$ cat src/rtl/rgb_mem_pkg.sv
`default_nettype none
//------------------------------------------------------------------
// rgb_mem_pkg - shared widths and bank codes for the RGB bank arbiter
// Revision: 1.0
//------------------------------------------------------------------
package rgb_mem_pkg;

  localparam int IMG_W = 128;
  localparam int AW    = $clog2(IMG_W * IMG_W);
  localparam int DW    = 8;
  localparam int NBANK = 3;

  typedef enum logic [1:0] {
    BANK_R    = 2'd0,
    BANK_G    = 2'd1,
    BANK_B    = 2'd2,
    BANK_RSVD = 2'd3
  } bank_e;

  typedef enum logic {
    OWN_A = 1'b0,
    OWN_B = 1'b1
  } owner_e;

endpackage
`default_nettype wire

$ cat src/rtl/rgb_bank_arbiter_if.sv
`default_nettype none
//------------------------------------------------------------------
// rgb_bank_arbiter_if - one requester port of the RGB bank arbiter
// Revision: 1.0
//------------------------------------------------------------------
interface rgb_bank_arbiter_if;
  import rgb_mem_pkg::*;

  logic          req;
  logic [1:0]    bank;
  logic          we;
  logic [AW-1:0] addr;
  logic [DW-1:0] wdata;
  logic          gnt;
  logic          rvalid;
  logic [DW-1:0] rdata;

  modport master (output req, bank, we, addr, wdata, input  gnt, rvalid, rdata);
  modport slave  (input  req, bank, we, addr, wdata, output gnt, rvalid, rdata);

endinterface
`default_nettype wire

$ cat src/rtl/rr_arb2.sv
`default_nettype none
//------------------------------------------------------------------
// rr_arb2 - two-requester round-robin arbiter with tie-owner pointer
// Revision: 1.0
//------------------------------------------------------------------
module rr_arb2
  import rgb_mem_pkg::*;
(
  input  logic clk,
  input  logic reset,
  input  logic i_req_a,
  input  logic i_req_b,
  output logic o_gnt_a,
  output logic o_gnt_b
);

  owner_e r_ptr;

  // The pointer only matters on a tie; a lone requester always wins.
  assign o_gnt_a = i_req_a & (~i_req_b | (r_ptr == OWN_A));
  assign o_gnt_b = i_req_b & (~i_req_a | (r_ptr == OWN_B));

  always_ff @(posedge clk or posedge reset) begin
    if (reset) begin
      r_ptr <= OWN_A;
    end else if (i_req_a && i_req_b) begin
      r_ptr <= (r_ptr == OWN_A) ? OWN_B : OWN_A;
    end
  end

endmodule
`default_nettype wire

$ cat src/rtl/rgb_bank_arbiter.sv
`default_nettype none
//------------------------------------------------------------------
// rgb_bank_arbiter - shares R/G/B single-port banks between two ports
// Revision: 1.0
//------------------------------------------------------------------
module rgb_bank_arbiter
  import rgb_mem_pkg::*;
(
  input  logic                clk,
  input  logic                reset,
  rgb_bank_arbiter_if.slave   port_a,
  rgb_bank_arbiter_if.slave   port_b,
  output logic                wr_r,
  output logic                wr_g,
  output logic                wr_b,
  output logic [AW-1:0]       addr_r,
  output logic [AW-1:0]       addr_g,
  output logic [AW-1:0]       addr_b,
  output logic [DW-1:0]       wdata_r,
  output logic [DW-1:0]       wdata_g,
  output logic [DW-1:0]       wdata_b,
  input  logic [DW-1:0]       rdata_r,
  input  logic [DW-1:0]       rdata_g,
  input  logic [DW-1:0]       rdata_b
);

  logic [NBANK-1:0]         w_req_a;
  logic [NBANK-1:0]         w_req_b;
  logic [NBANK-1:0]         w_gnt_a;
  logic [NBANK-1:0]         w_gnt_b;
  logic                     w_gnt_any_a;
  logic                     w_gnt_any_b;

  logic [NBANK-1:0]         r_wr;
  logic [NBANK-1:0][AW-1:0] r_addr;
  logic [NBANK-1:0][DW-1:0] r_wdata;

  logic                     r_rv_a;
  logic                     r_rv_b;
  logic [1:0]               r_tag_a;
  logic [1:0]               r_tag_b;
  logic [DW-1:0]            r_hold_a;
  logic [DW-1:0]            r_hold_b;
  logic [DW-1:0]            w_sel_a;
  logic [DW-1:0]            w_sel_b;

  // Requests are masked during reset so no grant is shown and no pointer moves.
  generate
    for (genvar k = 0; k < NBANK; k++) begin : g_bank
      assign w_req_a[k] = port_a.req & ~reset & (port_a.bank == 2'(k));
      assign w_req_b[k] = port_b.req & ~reset & (port_b.bank == 2'(k));

      rr_arb2 u_arb (
        .clk     (clk),
        .reset   (reset),
        .i_req_a (w_req_a[k]),
        .i_req_b (w_req_b[k]),
        .o_gnt_a (w_gnt_a[k]),
        .o_gnt_b (w_gnt_b[k])
      );
    end
  endgenerate

  assign w_gnt_any_a = |w_gnt_a;
  assign w_gnt_any_b = |w_gnt_b;
  assign port_a.gnt  = w_gnt_any_a;
  assign port_b.gnt  = w_gnt_any_b;

  always_ff @(posedge clk or posedge reset) begin
    if (reset) begin
      r_wr    <= '0;
      r_addr  <= '0;
      r_wdata <= '0;
    end else begin
      for (int k = 0; k < NBANK; k++) begin
        if (w_gnt_a[k]) begin
          r_wr[k]   <= port_a.we;
          r_addr[k] <= port_a.addr;
          if (port_a.we) r_wdata[k] <= port_a.wdata;
        end else if (w_gnt_b[k]) begin
          r_wr[k]   <= port_b.we;
          r_addr[k] <= port_b.addr;
          if (port_b.we) r_wdata[k] <= port_b.wdata;
        end else begin
          r_wr[k]   <= 1'b0;
        end
      end
    end
  end

  assign wr_r    = r_wr[BANK_R];
  assign wr_g    = r_wr[BANK_G];
  assign wr_b    = r_wr[BANK_B];
  assign addr_r  = r_addr[BANK_R];
  assign addr_g  = r_addr[BANK_G];
  assign addr_b  = r_addr[BANK_B];
  assign wdata_r = r_wdata[BANK_R];
  assign wdata_g = r_wdata[BANK_G];
  assign wdata_b = r_wdata[BANK_B];

  // The bank tag remembers where the accepted read went; the data arrives next cycle.
  always_ff @(posedge clk or posedge reset) begin
    if (reset) begin
      r_rv_a   <= 1'b0;
      r_rv_b   <= 1'b0;
      r_tag_a  <= 2'd0;
      r_tag_b  <= 2'd0;
      r_hold_a <= '0;
      r_hold_b <= '0;
    end else begin
      r_rv_a <= w_gnt_any_a & ~port_a.we;
      r_rv_b <= w_gnt_any_b & ~port_b.we;
      if (w_gnt_any_a && !port_a.we) r_tag_a <= port_a.bank;
      if (w_gnt_any_b && !port_b.we) r_tag_b <= port_b.bank;
      if (r_rv_a) r_hold_a <= w_sel_a;
      if (r_rv_b) r_hold_b <= w_sel_b;
    end
  end

  always_comb begin
    w_sel_a = '0;
    case (r_tag_a)
      BANK_R:  w_sel_a = rdata_r;
      BANK_G:  w_sel_a = rdata_g;
      BANK_B:  w_sel_a = rdata_b;
      default: w_sel_a = '0;
    endcase
  end

  always_comb begin
    w_sel_b = '0;
    case (r_tag_b)
      BANK_R:  w_sel_b = rdata_r;
      BANK_G:  w_sel_b = rdata_g;
      BANK_B:  w_sel_b = rdata_b;
      default: w_sel_b = '0;
    endcase
  end

  assign port_a.rvalid = r_rv_a;
  assign port_b.rvalid = r_rv_b;
  assign port_a.rdata  = r_rv_a ? w_sel_a : r_hold_a;
  assign port_b.rdata  = r_rv_b ? w_sel_b : r_hold_b;

endmodule
`default_nettype wire

$ cat src/flat_wrapper.sv
// flat-port wrapper written by rule: the top's interface ports become plain ports
module rgb_bank_arbiter_flat import rgb_mem_pkg::*;
  (clk, reset, wr_r, wr_g, wr_b, addr_r, addr_g, addr_b, wdata_r, wdata_g, wdata_b, rdata_r, rdata_g, rdata_b, port_a_req, port_a_bank, port_a_we, port_a_addr, port_a_wdata, port_a_gnt, port_a_rvalid, port_a_rdata, port_b_req, port_b_bank, port_b_we, port_b_addr, port_b_wdata, port_b_gnt, port_b_rvalid, port_b_rdata);
  rgb_bank_arbiter_if port_a_i ();
  rgb_bank_arbiter_if port_b_i ();
  input  logic clk;
  input  logic reset;
  output logic wr_r;
  output logic wr_g;
  output logic wr_b;
  output logic [AW-1:0] addr_r;
  output logic [AW-1:0] addr_g;
  output logic [AW-1:0] addr_b;
  output logic [DW-1:0] wdata_r;
  output logic [DW-1:0] wdata_g;
  output logic [DW-1:0] wdata_b;
  input  logic [DW-1:0] rdata_r;
  input  logic [DW-1:0] rdata_g;
  input  logic [DW-1:0] rdata_b;
  input wire logic [$bits(port_a_i.req)-1:0] port_a_req;
  input wire logic [$bits(port_a_i.bank)-1:0] port_a_bank;
  input wire logic [$bits(port_a_i.we)-1:0] port_a_we;
  input wire logic [$bits(port_a_i.addr)-1:0] port_a_addr;
  input wire logic [$bits(port_a_i.wdata)-1:0] port_a_wdata;
  output wire logic [$bits(port_a_i.gnt)-1:0] port_a_gnt;
  output wire logic [$bits(port_a_i.rvalid)-1:0] port_a_rvalid;
  output wire logic [$bits(port_a_i.rdata)-1:0] port_a_rdata;
  input wire logic [$bits(port_b_i.req)-1:0] port_b_req;
  input wire logic [$bits(port_b_i.bank)-1:0] port_b_bank;
  input wire logic [$bits(port_b_i.we)-1:0] port_b_we;
  input wire logic [$bits(port_b_i.addr)-1:0] port_b_addr;
  input wire logic [$bits(port_b_i.wdata)-1:0] port_b_wdata;
  output wire logic [$bits(port_b_i.gnt)-1:0] port_b_gnt;
  output wire logic [$bits(port_b_i.rvalid)-1:0] port_b_rvalid;
  output wire logic [$bits(port_b_i.rdata)-1:0] port_b_rdata;
  assign port_a_i.req = port_a_req;
  assign port_a_i.bank = port_a_bank;
  assign port_a_i.we = port_a_we;
  assign port_a_i.addr = port_a_addr;
  assign port_a_i.wdata = port_a_wdata;
  assign port_a_gnt = port_a_i.gnt;
  assign port_a_rvalid = port_a_i.rvalid;
  assign port_a_rdata = port_a_i.rdata;
  assign port_b_i.req = port_b_req;
  assign port_b_i.bank = port_b_bank;
  assign port_b_i.we = port_b_we;
  assign port_b_i.addr = port_b_addr;
  assign port_b_i.wdata = port_b_wdata;
  assign port_b_gnt = port_b_i.gnt;
  assign port_b_rvalid = port_b_i.rvalid;
  assign port_b_rdata = port_b_i.rdata;
  rgb_bank_arbiter u_core (.clk(clk), .reset(reset), .port_a(port_a_i), .port_b(port_b_i), .wr_r(wr_r), .wr_g(wr_g), .wr_b(wr_b), .addr_r(addr_r), .addr_g(addr_g), .addr_b(addr_b), .wdata_r(wdata_r), .wdata_g(wdata_g), .wdata_b(wdata_b), .rdata_r(rdata_r), .rdata_g(rdata_g), .rdata_b(rdata_b));
endmodule
$ cat config.mk
export PLATFORM = ihp-sg13g2
export DESIGN_NAME = rgb_bank_arbiter_flat
export DESIGN_NICKNAME = d
export VERILOG_FILES = /design/src/rtl/rgb_mem_pkg.sv /design/src/rtl/rgb_bank_arbiter_if.sv /design/src/rtl/rr_arb2.sv /design/src/rtl/rgb_bank_arbiter.sv /design/src/flat_wrapper.sv
export SDC_FILE = /design/constraint.sdc
export NUM_CORES = 1
export LEC_CHECK = 0
export ABC_AREA = 1
export BUFFER_PORTS_ARGS = -buffer_cell sg13g2_buf_1
export CORE_MARGIN = 20
export CORE_UTILIZATION = 35
export DETAILED_ROUTE_END_ITERATION = 7
export PLACE_DENSITY = 0.69
export SETUP_SLACK_MARGIN = 0.1
export SLEW_MARGIN = 10
export SYNTH_ARGS = -nofsm -noshare
export SYNTH_HDL_FRONTEND = slang
export SYNTH_SLANG_ARGS = --single-unit
export TNS_END_PERCENT = 30
$ cat constraint.sdc
create_clock -name clk -period 2.79 [get_ports clk]
set_input_delay 0.558 -clock clk [delete_from_list [all_inputs] [get_ports clk]]
set_output_delay 0.558 -clock clk [all_outputs]
set_load 0.1 [all_outputs]
==> results.txt, run 1 <==
- Routability congestion estimate from global placement: 0.541
- The via count of the first global-routing pass came to 4809.
- Averaged over all synthesized cells, the footprint is 14.4 um^2.
- Tapcells inserted: 0
- Row generation in the floorplan step produced 41 rows.
- The number of nets in the synthesized netlist is 686.
- For the worst-skew pair, the clock arrives at the later sink with an insertion delay of 300 ps.
- Antenna fix cells: 0
- In this design, the critical path's most frequently occurring cell is sg13g2_nand2_1.
* Die outline width: 198 um
* Outcome: finished with violations
- Power spread over the standard cell area amounts to 474 mW/mm^2.
* Synth cell types: 24
- Setup Fix Bufs, Post-CTS: 0
- Once detail routing completed, the nets flagged for antenna violations numbered 0.
- Finish-stage setup viols: 0
- Metal2 wire length: 11700 um
- Path type of the worst min-delay path: reg2reg
- Pins over their fanout limit: 1
- At the pin with the least slew margin, the transition time is 456 ps.
- Quantity of I/O buffers inserted on ports: 166
* Type of destination of the critical path: output pin
- The number of antenna violations at the first check in global routing was 0.
- Share of the clock period used by the worst path: 76.6%
* Worst-path cell chain: buf_1, nor3_2, nand2_1, inv_2, nand2_1, nand3_1, buf_4
- Timing analysis after detailed placement gives a worst setup slack of 642 ps.
- Summed over all cells, the static leakage comes to 901 nW.
- For this configuration, the core starts out at a cell density of 35.8%.
* Synthesis-to-layout area growth: 23.3%
* WL per Instance: 27.4 um
- Highest cell delay on the worst timing path: 200 ps
- Layout cell share with drive strength beyond 1: 4.43%
- Final #Nets: 890
* Final worst path period need: 2140 ps
- GRT Residual Overflow: 0
- TritonCTS built the clock tree.
- Pre-Repair DR Iteration Count: 4
* Placeable core region: 0.0245 mm^2
- Data arrival time at the worst-slack endpoint: 1580 ps
- Ys Warns: 1
- The routed design uses 564 um of Metal4 wire.
- Total Routing Usage GR: 7.72%
- Gates resized during post-CTS repair numbered 0.
- Maximum clock frequency: 468 MHz
- After clock tree synthesis, the clock-pin slew on the worst setup and hold paths is 30 ps.
* Die Area: 0.0393 mm^2
- Most frequent cell after synthesis: sg13g2_o21ai_1
- Required time at the endpoint of the critical path: 2230 ps
* Number of vias after detailed routing: 4632
- For this block, the routed nets add up to 22200 um of wire.
- Half-perimeter wire length of the detailed placement result: 18300 um
- By area the synthesized netlist is led by sg13g2_dfrbpq_1, sg13g2_o21ai_1, sg13g2_nand2_1.
- The worst pin sits at a relative slew slack of 81.8%.
- Total of hold buffers inserted after clock tree synthesis: 0
* Maximum number of pins on one net before global-route repair: 17
- Number of slew-limit violations in the final report: 0
* Cell type with the largest total area after synthesis: sg13g2_dfrbpq_1
- After detailed routing, the number of remaining DRC violations is 0.
* Clock tree skew after final layout: 3.29 ps
* Count of maximum capacitance violations: 0
- Fraction of the yosys area taken by sequential cells: 52.5%
- The tree built by TritonCTS fans out to 94 sinks.
- Final Hold Vio Count: 0
- The critical path is of the in2out type.
- Global-route wire length before repair: 33400 um
- Violated checks: max-fanout violations
* Largest driver fanout on the critical path: 6
* Setup repair after global routing missed its margin: no
- Number of buffers on the longest clock path: 2
- In the synthesized netlist, the number of instances is 608.
- In this run, the number of DRC markers left after iteration 0 of detailed routing was 204.
- Area share of the leading cell type in the synthesized netlist: 52.5%
* Number of top-level pins: 167
- Among all stages on the critical path, the largest delay is contributed by sg13g2_nor3_2.
- # H-tree levels: 4
- The tree is rooted in a sg13g2_buf_8.
- VDD IR-drop max: 8700 uV
- Counting flops and latches in the post-synthesis netlist gives 94.
- Ranked by instance count, the synthesized netlist is headed by sg13g2_o21ai_1, sg13g2_nand2_1, sg13g2_inv_1, sg13g2_dfrbpq_1, sg13g2_nor2_1.
* Fin Setup TNS: 0 ps
- Netlist Area Pre-Place: 0.00877 mm^2
- Measured along the y axis, the die boundary spans 198 um.
* Number of buffers inserted during clock tree synthesis: 17
* Metal3 WL post-DR: 9950 um
* PnR worst setup slack: 652 ps
- Ys flop type: sg13g2_dfrbpq_1
- Via density per instance: 5.70
- Nature of the critical path startpoint: input pin
==> cells by family (layout without fill, tap and decap cells) <==
logic type / Yosys count / after routing / synth area share (%)
compound gates: 188 / 188 / 20.1
simple gates: 188 / 188 / 16.7
buf+inv: 134 / 338 / 10.0
flops: 94 / 94 / 52.5
xor+xnor: 3 / 3 / 0.496
mux: 1 / 1 / 0.207
==> placed cells by master (no fill, tap or decap) <==
master,instances
sg13g2_nor3_1,1
sg13g2_and2_1,2
sg13g2_o21ai_1,161
sg13g2_nor2b_1,9
sg13g2_inv_1,100
sg13g2_inv_2,5
sg13g2_nand3_1,11
sg13g2_nor4_2,1
sg13g2_nand2_2,7
sg13g2_dfrbpq_1,94
sg13g2_xnor2_1,3
sg13g2_nand2_1,123
sg13g2_buf_4,2
sg13g2_nand2b_1,6
sg13g2_buf_16,16
sg13g2_a221oi_1,8
sg13g2_mux2_1,1
sg13g2_a21oi_1,12
sg13g2_buf_1,211
sg13g2_buf_8,1
sg13g2_inv_4,3
sg13g2_nor2_1,27
sg13g2_a22oi_1,7
sg13g2_nor3_2,1
==> final timing paths <==
| check | start | to | slack, ps | cells after the start |
|---|---|---|---|---|
| setup / recovery | reset | port_a_gnt | 650 | 7 |
| hold / removal | u_core.wdata_g[1] | u_core.wdata_g[1] | 290 | 2 |
| setup reg to reg | u_core.g_bank[0].u_arb.r_ptr | u_core.addr_r[12] | 1560 | 8 |
| hold reg to reg | u_core.wdata_g[1] | u_core.wdata_g[1] | 290 | 2 |
| max in group asynchronous | reset | u_core.addr_g[1] | 1380 | 5 |
| min in group asynchronous | reset | u_core.r_tag_a[1] | 730 | 2 |
==> layer usage <==
layer | up-vias | share of wire, % | track usage (%)
Metal5 | - | 0 | 0
Metal4 | 0 | 2.5 | 0.0570
Metal3 | 110 | 45 | 12.3
Metal2 | 2086 | 53 | 19.3
Metal1 | 2436 | - | -
==> power by group <==
part	internal, mW	switching [mW]	total (mW)
combinational	0.237	1.32	1.56
clock	0.860	0.403	1.26
sequential	2.22	0.0860	2.30
total	3.32	1.81	5.13
==> area by class of cell <==
cell class                 count  area (um^2)
fill                        1548        13700
timing repair buffer         213         1560
clock inverter                 2         10.9
inverter                     106          602
multi-input combinational    380         3290
clock buffer                  17          749
sequential                    94         4600
==> sequential cells by signal (all words and copies together) (netlist names) <==
register and count:
u_core.addr_g 14, u_core.addr_b 14, u_core.r_wr 3, u_core.addr_r 14
u_core.r_tag_b 2, u_core.port_b.rvalid 1, u_core.wdata_b 8, u_core.r_hold_b 8
u_core.port_a.rvalid 1, u_core.r_tag_a 2, u_core.wdata_g 8, u_core.r_hold_a 8
u_core.g_bank.u_arb.r_ptr 3, u_core.wdata_r 8
==> critical path: cells and delay by family <==
| kind | cells | cell delay, ps |
|---|---|---|
| simple gates | 4 | 640 |
| buf+inv | 3 | 370 |
==> metrics by stage <==
step | util, % | power (mW) | hold slack (ps) | cells | instance area [um^2]
floorplan | - | 3.59 | 270 | 608 | 8770
global placement | 41.1 | 3.88 | 275 | 793 | 10100
detailed placement | 41.1 | 3.90 | 278 | 793 | 10100
CTS | 44.2 | 5.17 | 287 | 812 | 10800
global route | 44.2 | 5.31 | 303 | 812 | 10800
finish | 44.2 | 5.13 | 287 | 812 | 10800
Power figures use the tool's default switching activity.
==> inputs of run 2 (changes only) <==
==> constraint.sdc (replaced) <==
create_clock -name clk -period 1.99 [get_ports clk]
set_input_delay 0.398 -clock clk [delete_from_list [all_inputs] [get_ports clk]]
set_output_delay 0.398 -clock clk [all_outputs]
set_load 0.1 [all_outputs]
==> results.txt, run 2 (synthesis results as in run 1) <==
- The number of pins exceeding their max-slew limit in the final report came to 0.
- Maximum number of pins on one net before global-route repair: 17
- The floorplan step defined a core boundary enclosing 0.0245 mm^2.
- Total of hold buffers inserted after clock tree synthesis: 0
* Post-Place Cells: 798
* Internal Pwr Total: 4.68 mW
* Post-CTS clock slew at the launch and capture registers of the worst setup and hold paths: 30 ps
- For this run, global-route usage on Metal4 was measured as 0%.
- The global routing stage identified its most utilized layer as Metal2.
- Across the run, the number of max-cap violations was 0.
- Power per standard cell area: 663 mW/mm^2
- Final Hold Vio Count: 0
- DRT Wirelength: 22900 um
* Path type of the worst min-delay path: reg2reg
* Leakage dissipation: 903 nW
- Data on the critical path arrives at its endpoint at 1430 ps.
- TritonCTS built the clock tree.
- Net Sw Power: 2.55 mW
- STA classifies the critical path endpoint as an output pin.
- The root buffer cell chosen for the clock tree is sg13g2_buf_8.
- At the worst endpoint, the required time is 1590 ps.
- Critical path type: reg2out
- Clock tree skew after final layout: 1.99 ps
* Share of the clock period used by the worst path: 91.9%
* Post-route insts no fill: 817
- Share of power burned in the clock network: 24.5%
* Worst hold slack across all endpoints: 282 ps
- Final core area utilization: 44.6%
* Half-perimeter wire length of the detailed placement result: 18600 um
- The flow inserted 0 tap cells.
- Number of sinks driven by the clock tree: 94
- Setup Fix Bufs, Post-CTS: 0
- Compared with the post-synthesis result, the final layout area differs by 24.4%.
- Input and output buffers added on the ports amount to 166.
* Setup repair after global routing missed its margin: yes
- Metal2 track utilization from global routing: 20.5%
* Switching share of power: 35.3%
- Outcome: finished with violations
- Violated checks: max-fanout violations
- Antenna fix cells: 0
- Number of buffers inserted during clock tree synthesis: 17
- Number of global-route vias before repair: 4854
* Sequential fraction of design power: 44.8%
- Total power draw: 7.23 mW
- Global-route wire length before repair: 34100 um
* Clk Latency, worst-skew pair: 300 ps
- WL per Instance: 28.1 um
- VDD sags by at most 8290 uV.
- Layout cell share with drive strength beyond 1: 6.73%
- Fin Setup TNS: 0 ps
- The detail route stage leaves a number of antenna-violating nets equal to 0.
- In this run the core area contains 41 standard-cell rows.
- Final worst path period need: 1830 ps
- The number of antenna violations at the first check in global routing was 0.
- Via density per instance: 5.71
* Finish-stage setup viols: 0
* Pre-Repair DR Iteration Count: 4
* # H-tree levels: 4
- GR Layer Usage Metal3: 12.1%
- Largest driver fanout on the critical path: 8
- In this run the count of I/O pins placed on the die edge is 167.
* Actual slew at the worst max-slew pin: 466 ps
* Number of buffers on the longest clock path: 2
* Most common cell after layout, fill and taps aside: sg13g2_buf_1
- The final layout contains 895 nets.
- Nature of the critical path startpoint: flip-flop
- At the end of routability-driven placement, the weighted congestion stood at 0.540.
- Die Y: 198 um
* Most used cells in the layout excluding fill and tap cells: sg13g2_buf_1, sg13g2_o21ai_1, sg13g2_nand2_1
- Per report_power, the combinational group accounts for 30.7% of the total.
- Number of remaining DRC errors: 0
- The floorplan step defined a die boundary enclosing 0.0393 mm^2.
* First-iteration detailed-routing DRC count: 309
- Initial Utilization: 35.8%
* Number of vias after detailed routing: 4666
- Pins over their fanout limit: 1
- Remaining max-slew budget at the tightest pin: 81.4%
- Maximum clock frequency: 547 MHz
- Total Routing Usage GR: 7.90%
- In this run the horizontal extent of the chip is 198 um.
* GRT Residual Overflow: 0
[run 2: changes by cell type in the layout (fill, tap and decap cells not counted)]
cell	change
sg13g2_buf_8	+2
sg13g2_buf_2	+16
sg13g2_nor2_2	+2
sg13g2_inv_1	-1
sg13g2_inv_2	+1
sg13g2_buf_4	-2
sg13g2_buf_1	-11
sg13g2_nor2_1	-2
[run 2: final cells by class]
class                      count  area (um^2)
clock buffer                  17          749
clock inverter                 2         10.9
inverter                     106          604
sequential                    94         4600
multi-input combinational    380         3300
fill                        1524        13600
timing repair buffer         218         1640
[run 2: what timing repair did]
| item | 4_1_cts | 5_1_grt |
|---|---|---|
| endpoints found under the setup margin | 1 | 6 |
| gates resized for setup | 2 | 1 |
| pin swaps | 0 | 0 |
[run 2: critical path, cell delays in order, from the launching register on]
cell and delay [ps]:
sg13g2_dfrbpq_1 200, sg13g2_nand2b_1 270, sg13g2_nor2b_1 110, sg13g2_nor2_1 60, sg13g2_a22oi_1 110, sg13g2_buf_1 380
[run 2: worst paths after layout]
check | startpoint | to | slack, ps | depth (start not counted)
setup / recovery | u_core.r_tag_a[1] | port_a_rdata[2] | 160 | 5
hold / removal | u_core.wdata_g[4] | u_core.wdata_g[4] | 280 | 2
setup reg to reg | u_core.g_bank[1].u_arb.r_ptr | u_core.addr_g[3] | 750 | 7
hold reg to reg | u_core.wdata_g[4] | u_core.wdata_g[4] | 280 | 2
max in group asynchronous | reset | u_core.wdata_r[2] | 960 | 4
min in group asynchronous | reset | u_core.wdata_g[4] | 480 | 2
[run 2: power by group through the flow]
stage	registers (mW)	clock network [mW]	logic, mW
floorplan	4.24	0	0.789
global placement	3.26	0	2.22
detailed placement	3.26	0	2.24
CTS	3.24	1.81	2.25
global route	3.27	1.88	2.34
finish	3.24	1.77	2.22
[run 2: metrics by stage]
stage	setup WS [ps]	cell area, um^2
CTS	139	10900
global placement	189	10100
finish	161	10900
detailed placement	170	10100
global route	46.1	10900
floorplan	30.1	8770
[run 2: per-layer routing]
metal | vias up | wire (um) | part of all wire (%)
Metal5 | - | 0 | 0
Metal4 | 0 | 703 | 3.1
Metal3 | 98 | 9960 | 43
Metal2 | 2115 | 12300 | 53
Metal1 | 2453 | - | -
==> inputs of run 3 (changes only) <==
--- a/config.mk
+++ b/config.mk
@@ -9,7 +9,9 @@
 export BUFFER_PORTS_ARGS = -buffer_cell sg13g2_buf_1
 export CORE_MARGIN = 20
 export CORE_UTILIZATION = 35
+export CTS_CLUSTER_SIZE = 5
 export DETAILED_ROUTE_END_ITERATION = 7
+export GPL_TIMING_DRIVEN = 0
 export PLACE_DENSITY = 0.69
 export SETUP_SLACK_MARGIN = 0.1
 export SLEW_MARGIN = 10
==> results.txt, run 3 (synthesis results as in run 1) <==
* Remaining max-slew budget at the tightest pin: 81.8%
- Tapcells inserted: 0
- The final route contains 4743 vias.
- Layout cell share with drive strength beyond 1: 8.61%
- Clk Latency, worst-skew pair: 310 ps
* Die outline width: 198 um
- The number of antenna violations at the first check in global routing is 0.
* VDD IR-drop max: 13900 uV
- Clock root buffer master: sg13g2_buf_8
- Post-CTS clock slew at the launch and capture registers of the worst setup and hold paths: 30 ps
- Maximum number of pins on one net before global-route repair: 17
* Pins over their fanout limit: 1
- Most used cells in the layout excluding fill and tap cells: sg13g2_buf_1, sg13g2_o21ai_1, sg13g2_nand2_1
- Global-route wire length before repair: 34400 um
- TritonCTS built the clock tree.
* PnR worst setup slack: 132 ps
- For the worst setup path, the data arrival time is 1460 ps.
- In the final timing run, aggregate negative setup slack is 0 ps.
- The number of pins exceeding their max-slew limit in the final report was 0.
- Die Y: 198 um
- First-iteration detailed-routing DRC count: 292
- The via count of the first global-routing pass was 4733.
- 0 antenna diodes ended up in the layout.
- Path type of the worst min-delay path: reg2reg
- Share of the clock period used by the worst path: 93.4%
- In this run the tool buffered the top-level ports with 166 buffer cells.
* Count of maximum capacitance violations: 0
* Critical path type: in2out
- Half-perimeter wire length of the detailed placement result: 18900 um
- TritonCTS created 17 clock buffers.
- Worst slack at placement: -180 ps
- Final worst path period need: 1860 ps
* Die Area: 0.0393 mm^2
* Total power draw: 7.27 mW
* Finish-stage setup viols: 0
- Power per standard cell area: 654 mW/mm^2
* WL per Instance: 28.2 um
* Routability congestion estimate from global placement: 0.543
- In this run the remaining antenna-violating nets after routing total 0.
- GRT Residual Overflow: 0
- Num rows: 41
* Nature of the critical path startpoint: input pin
- The first detailed-routing pass ran for 4 iterations.
- In the routed design, unresolved DRC markers number 0.
* Leakage dissipation: 889 nW
- For this block, the routed nets add up to 23600 um of wire.
- Total of hold buffers inserted after clock tree synthesis: 0
- Type of destination of the critical path: output pin
- For this run, the total global-route usage over all layers was measured as 7.99%.
- Setup repair after global routing missed its margin: yes
- The core region is 0.0245 mm^2.
- Dividing the detail-routed via count by the number of cells gives 5.67.
- Final Hold Vio Count: 0
- Between clock sinks in the finished design, the worst skew comes to 20.2 ps.
* Number of sinks driven by the clock tree: 94
- Based on the critical path, the design can be clocked at up to 538 MHz.
- The area growth from synthesis to layout is 26.9%.
- The H-tree generated during clock tree synthesis spans 4 levels.
* Outcome: finished with violations
- At the pin with the least slew margin, the transition time is 456 ps.
- For this run, the post-layout net count is 914.
- Required time at the endpoint of the critical path: 1590 ps
- The initial utilization of the core area, before any placement, comes to 35.8%.
* Most common cell after layout, fill and taps aside: sg13g2_buf_1
- No sink is reached through more buffers than the 2 on the longest clock path.
* Largest driver fanout on the critical path: 6
- 167 I/O pins were placed.
* Violated checks: max-fanout violations
==> run 3: cell count changes in the layout (fill, tap and decap cells not counted), sizes merged <==
cell  before  now
buf      235  254
==> run 3: worst paths after layout <==
| kind | startpoint | to | slack [ps] | cells past startpoint |
|---|---|---|---|---|
| setup / recovery | reset | port_b_gnt | 130 | 6 |
| hold / removal | u_core.wdata_g[0] | u_core.wdata_g[0] | 280 | 2 |
| max in group asynchronous | reset | u_core.addr_r[13] | 650 | 6 |
| hold reg to reg | u_core.wdata_g[0] | u_core.wdata_g[0] | 280 | 2 |
| setup reg to reg | u_core.g_bank[2].u_arb.r_ptr | u_core.wdata_b[2] | 380 | 12 |
| min in group asynchronous | reset | u_core.r_hold_b[6] | 660 | 4 |
==> run 3: routing by layer <==
| layer | GRT usage, % | wire [um] | vias up |
|---|---|---|---|
| Metal5 | 0 | 26 | - |
| Metal3 | 12.3 | 10400 | 103 |
| Metal1 | - | - | 2479 |
| Metal2 | 20.6 | 12600 | 2159 |
| Metal4 | 0 | 531 | 2 |
==> run 3: power by group <==
group / switching [mW] / total [mW] / internal, mW
clock: 0.584 / 1.79 / 1.21
sequential: 0.119 / 3.23 / 3.11
combinational: 1.86 / 2.25 / 0.389
total: 2.57 / 7.27 / 4.71
==> run 3: repair_timing <==
item,CTS,global route
setup buffers,0,2
hold endpoints to repair,0,0
gates resized for setup,5,21
endpoints found under the setup margin,17,25
pin swaps,0,1
==> run 3: stage by stage <==
step                cell area (um^2)  std cells  hold slack (ps)  utilization (%)
floorplan                       8770        608              270                -
global placement                9980        774              276             40.8
detailed placement             10300        815              280             42.0
CTS                            11000        834              289             45.1
global route                   11100        836              270             45.5
finish                         11100        836              285             45.5
==> run 3: cell type report <==
type	count	area, um^2
clock inverters	2	10.9
repair buffers	209	1580
fillers	1529	13300
flip-flops and latches	94	4600
clock buffers	17	749
plain buffers	28	276
multi-input cells	380	3300
inverters	106	604
==> run 3: critical path: stages <==
cell and delay [ps]:
sg13g2_buf_1 120, sg13g2_nor3_2 190, sg13g2_nand3_1 170, sg13g2_nand2_2 120
sg13g2_nand3_1 210, sg13g2_buf_2 260
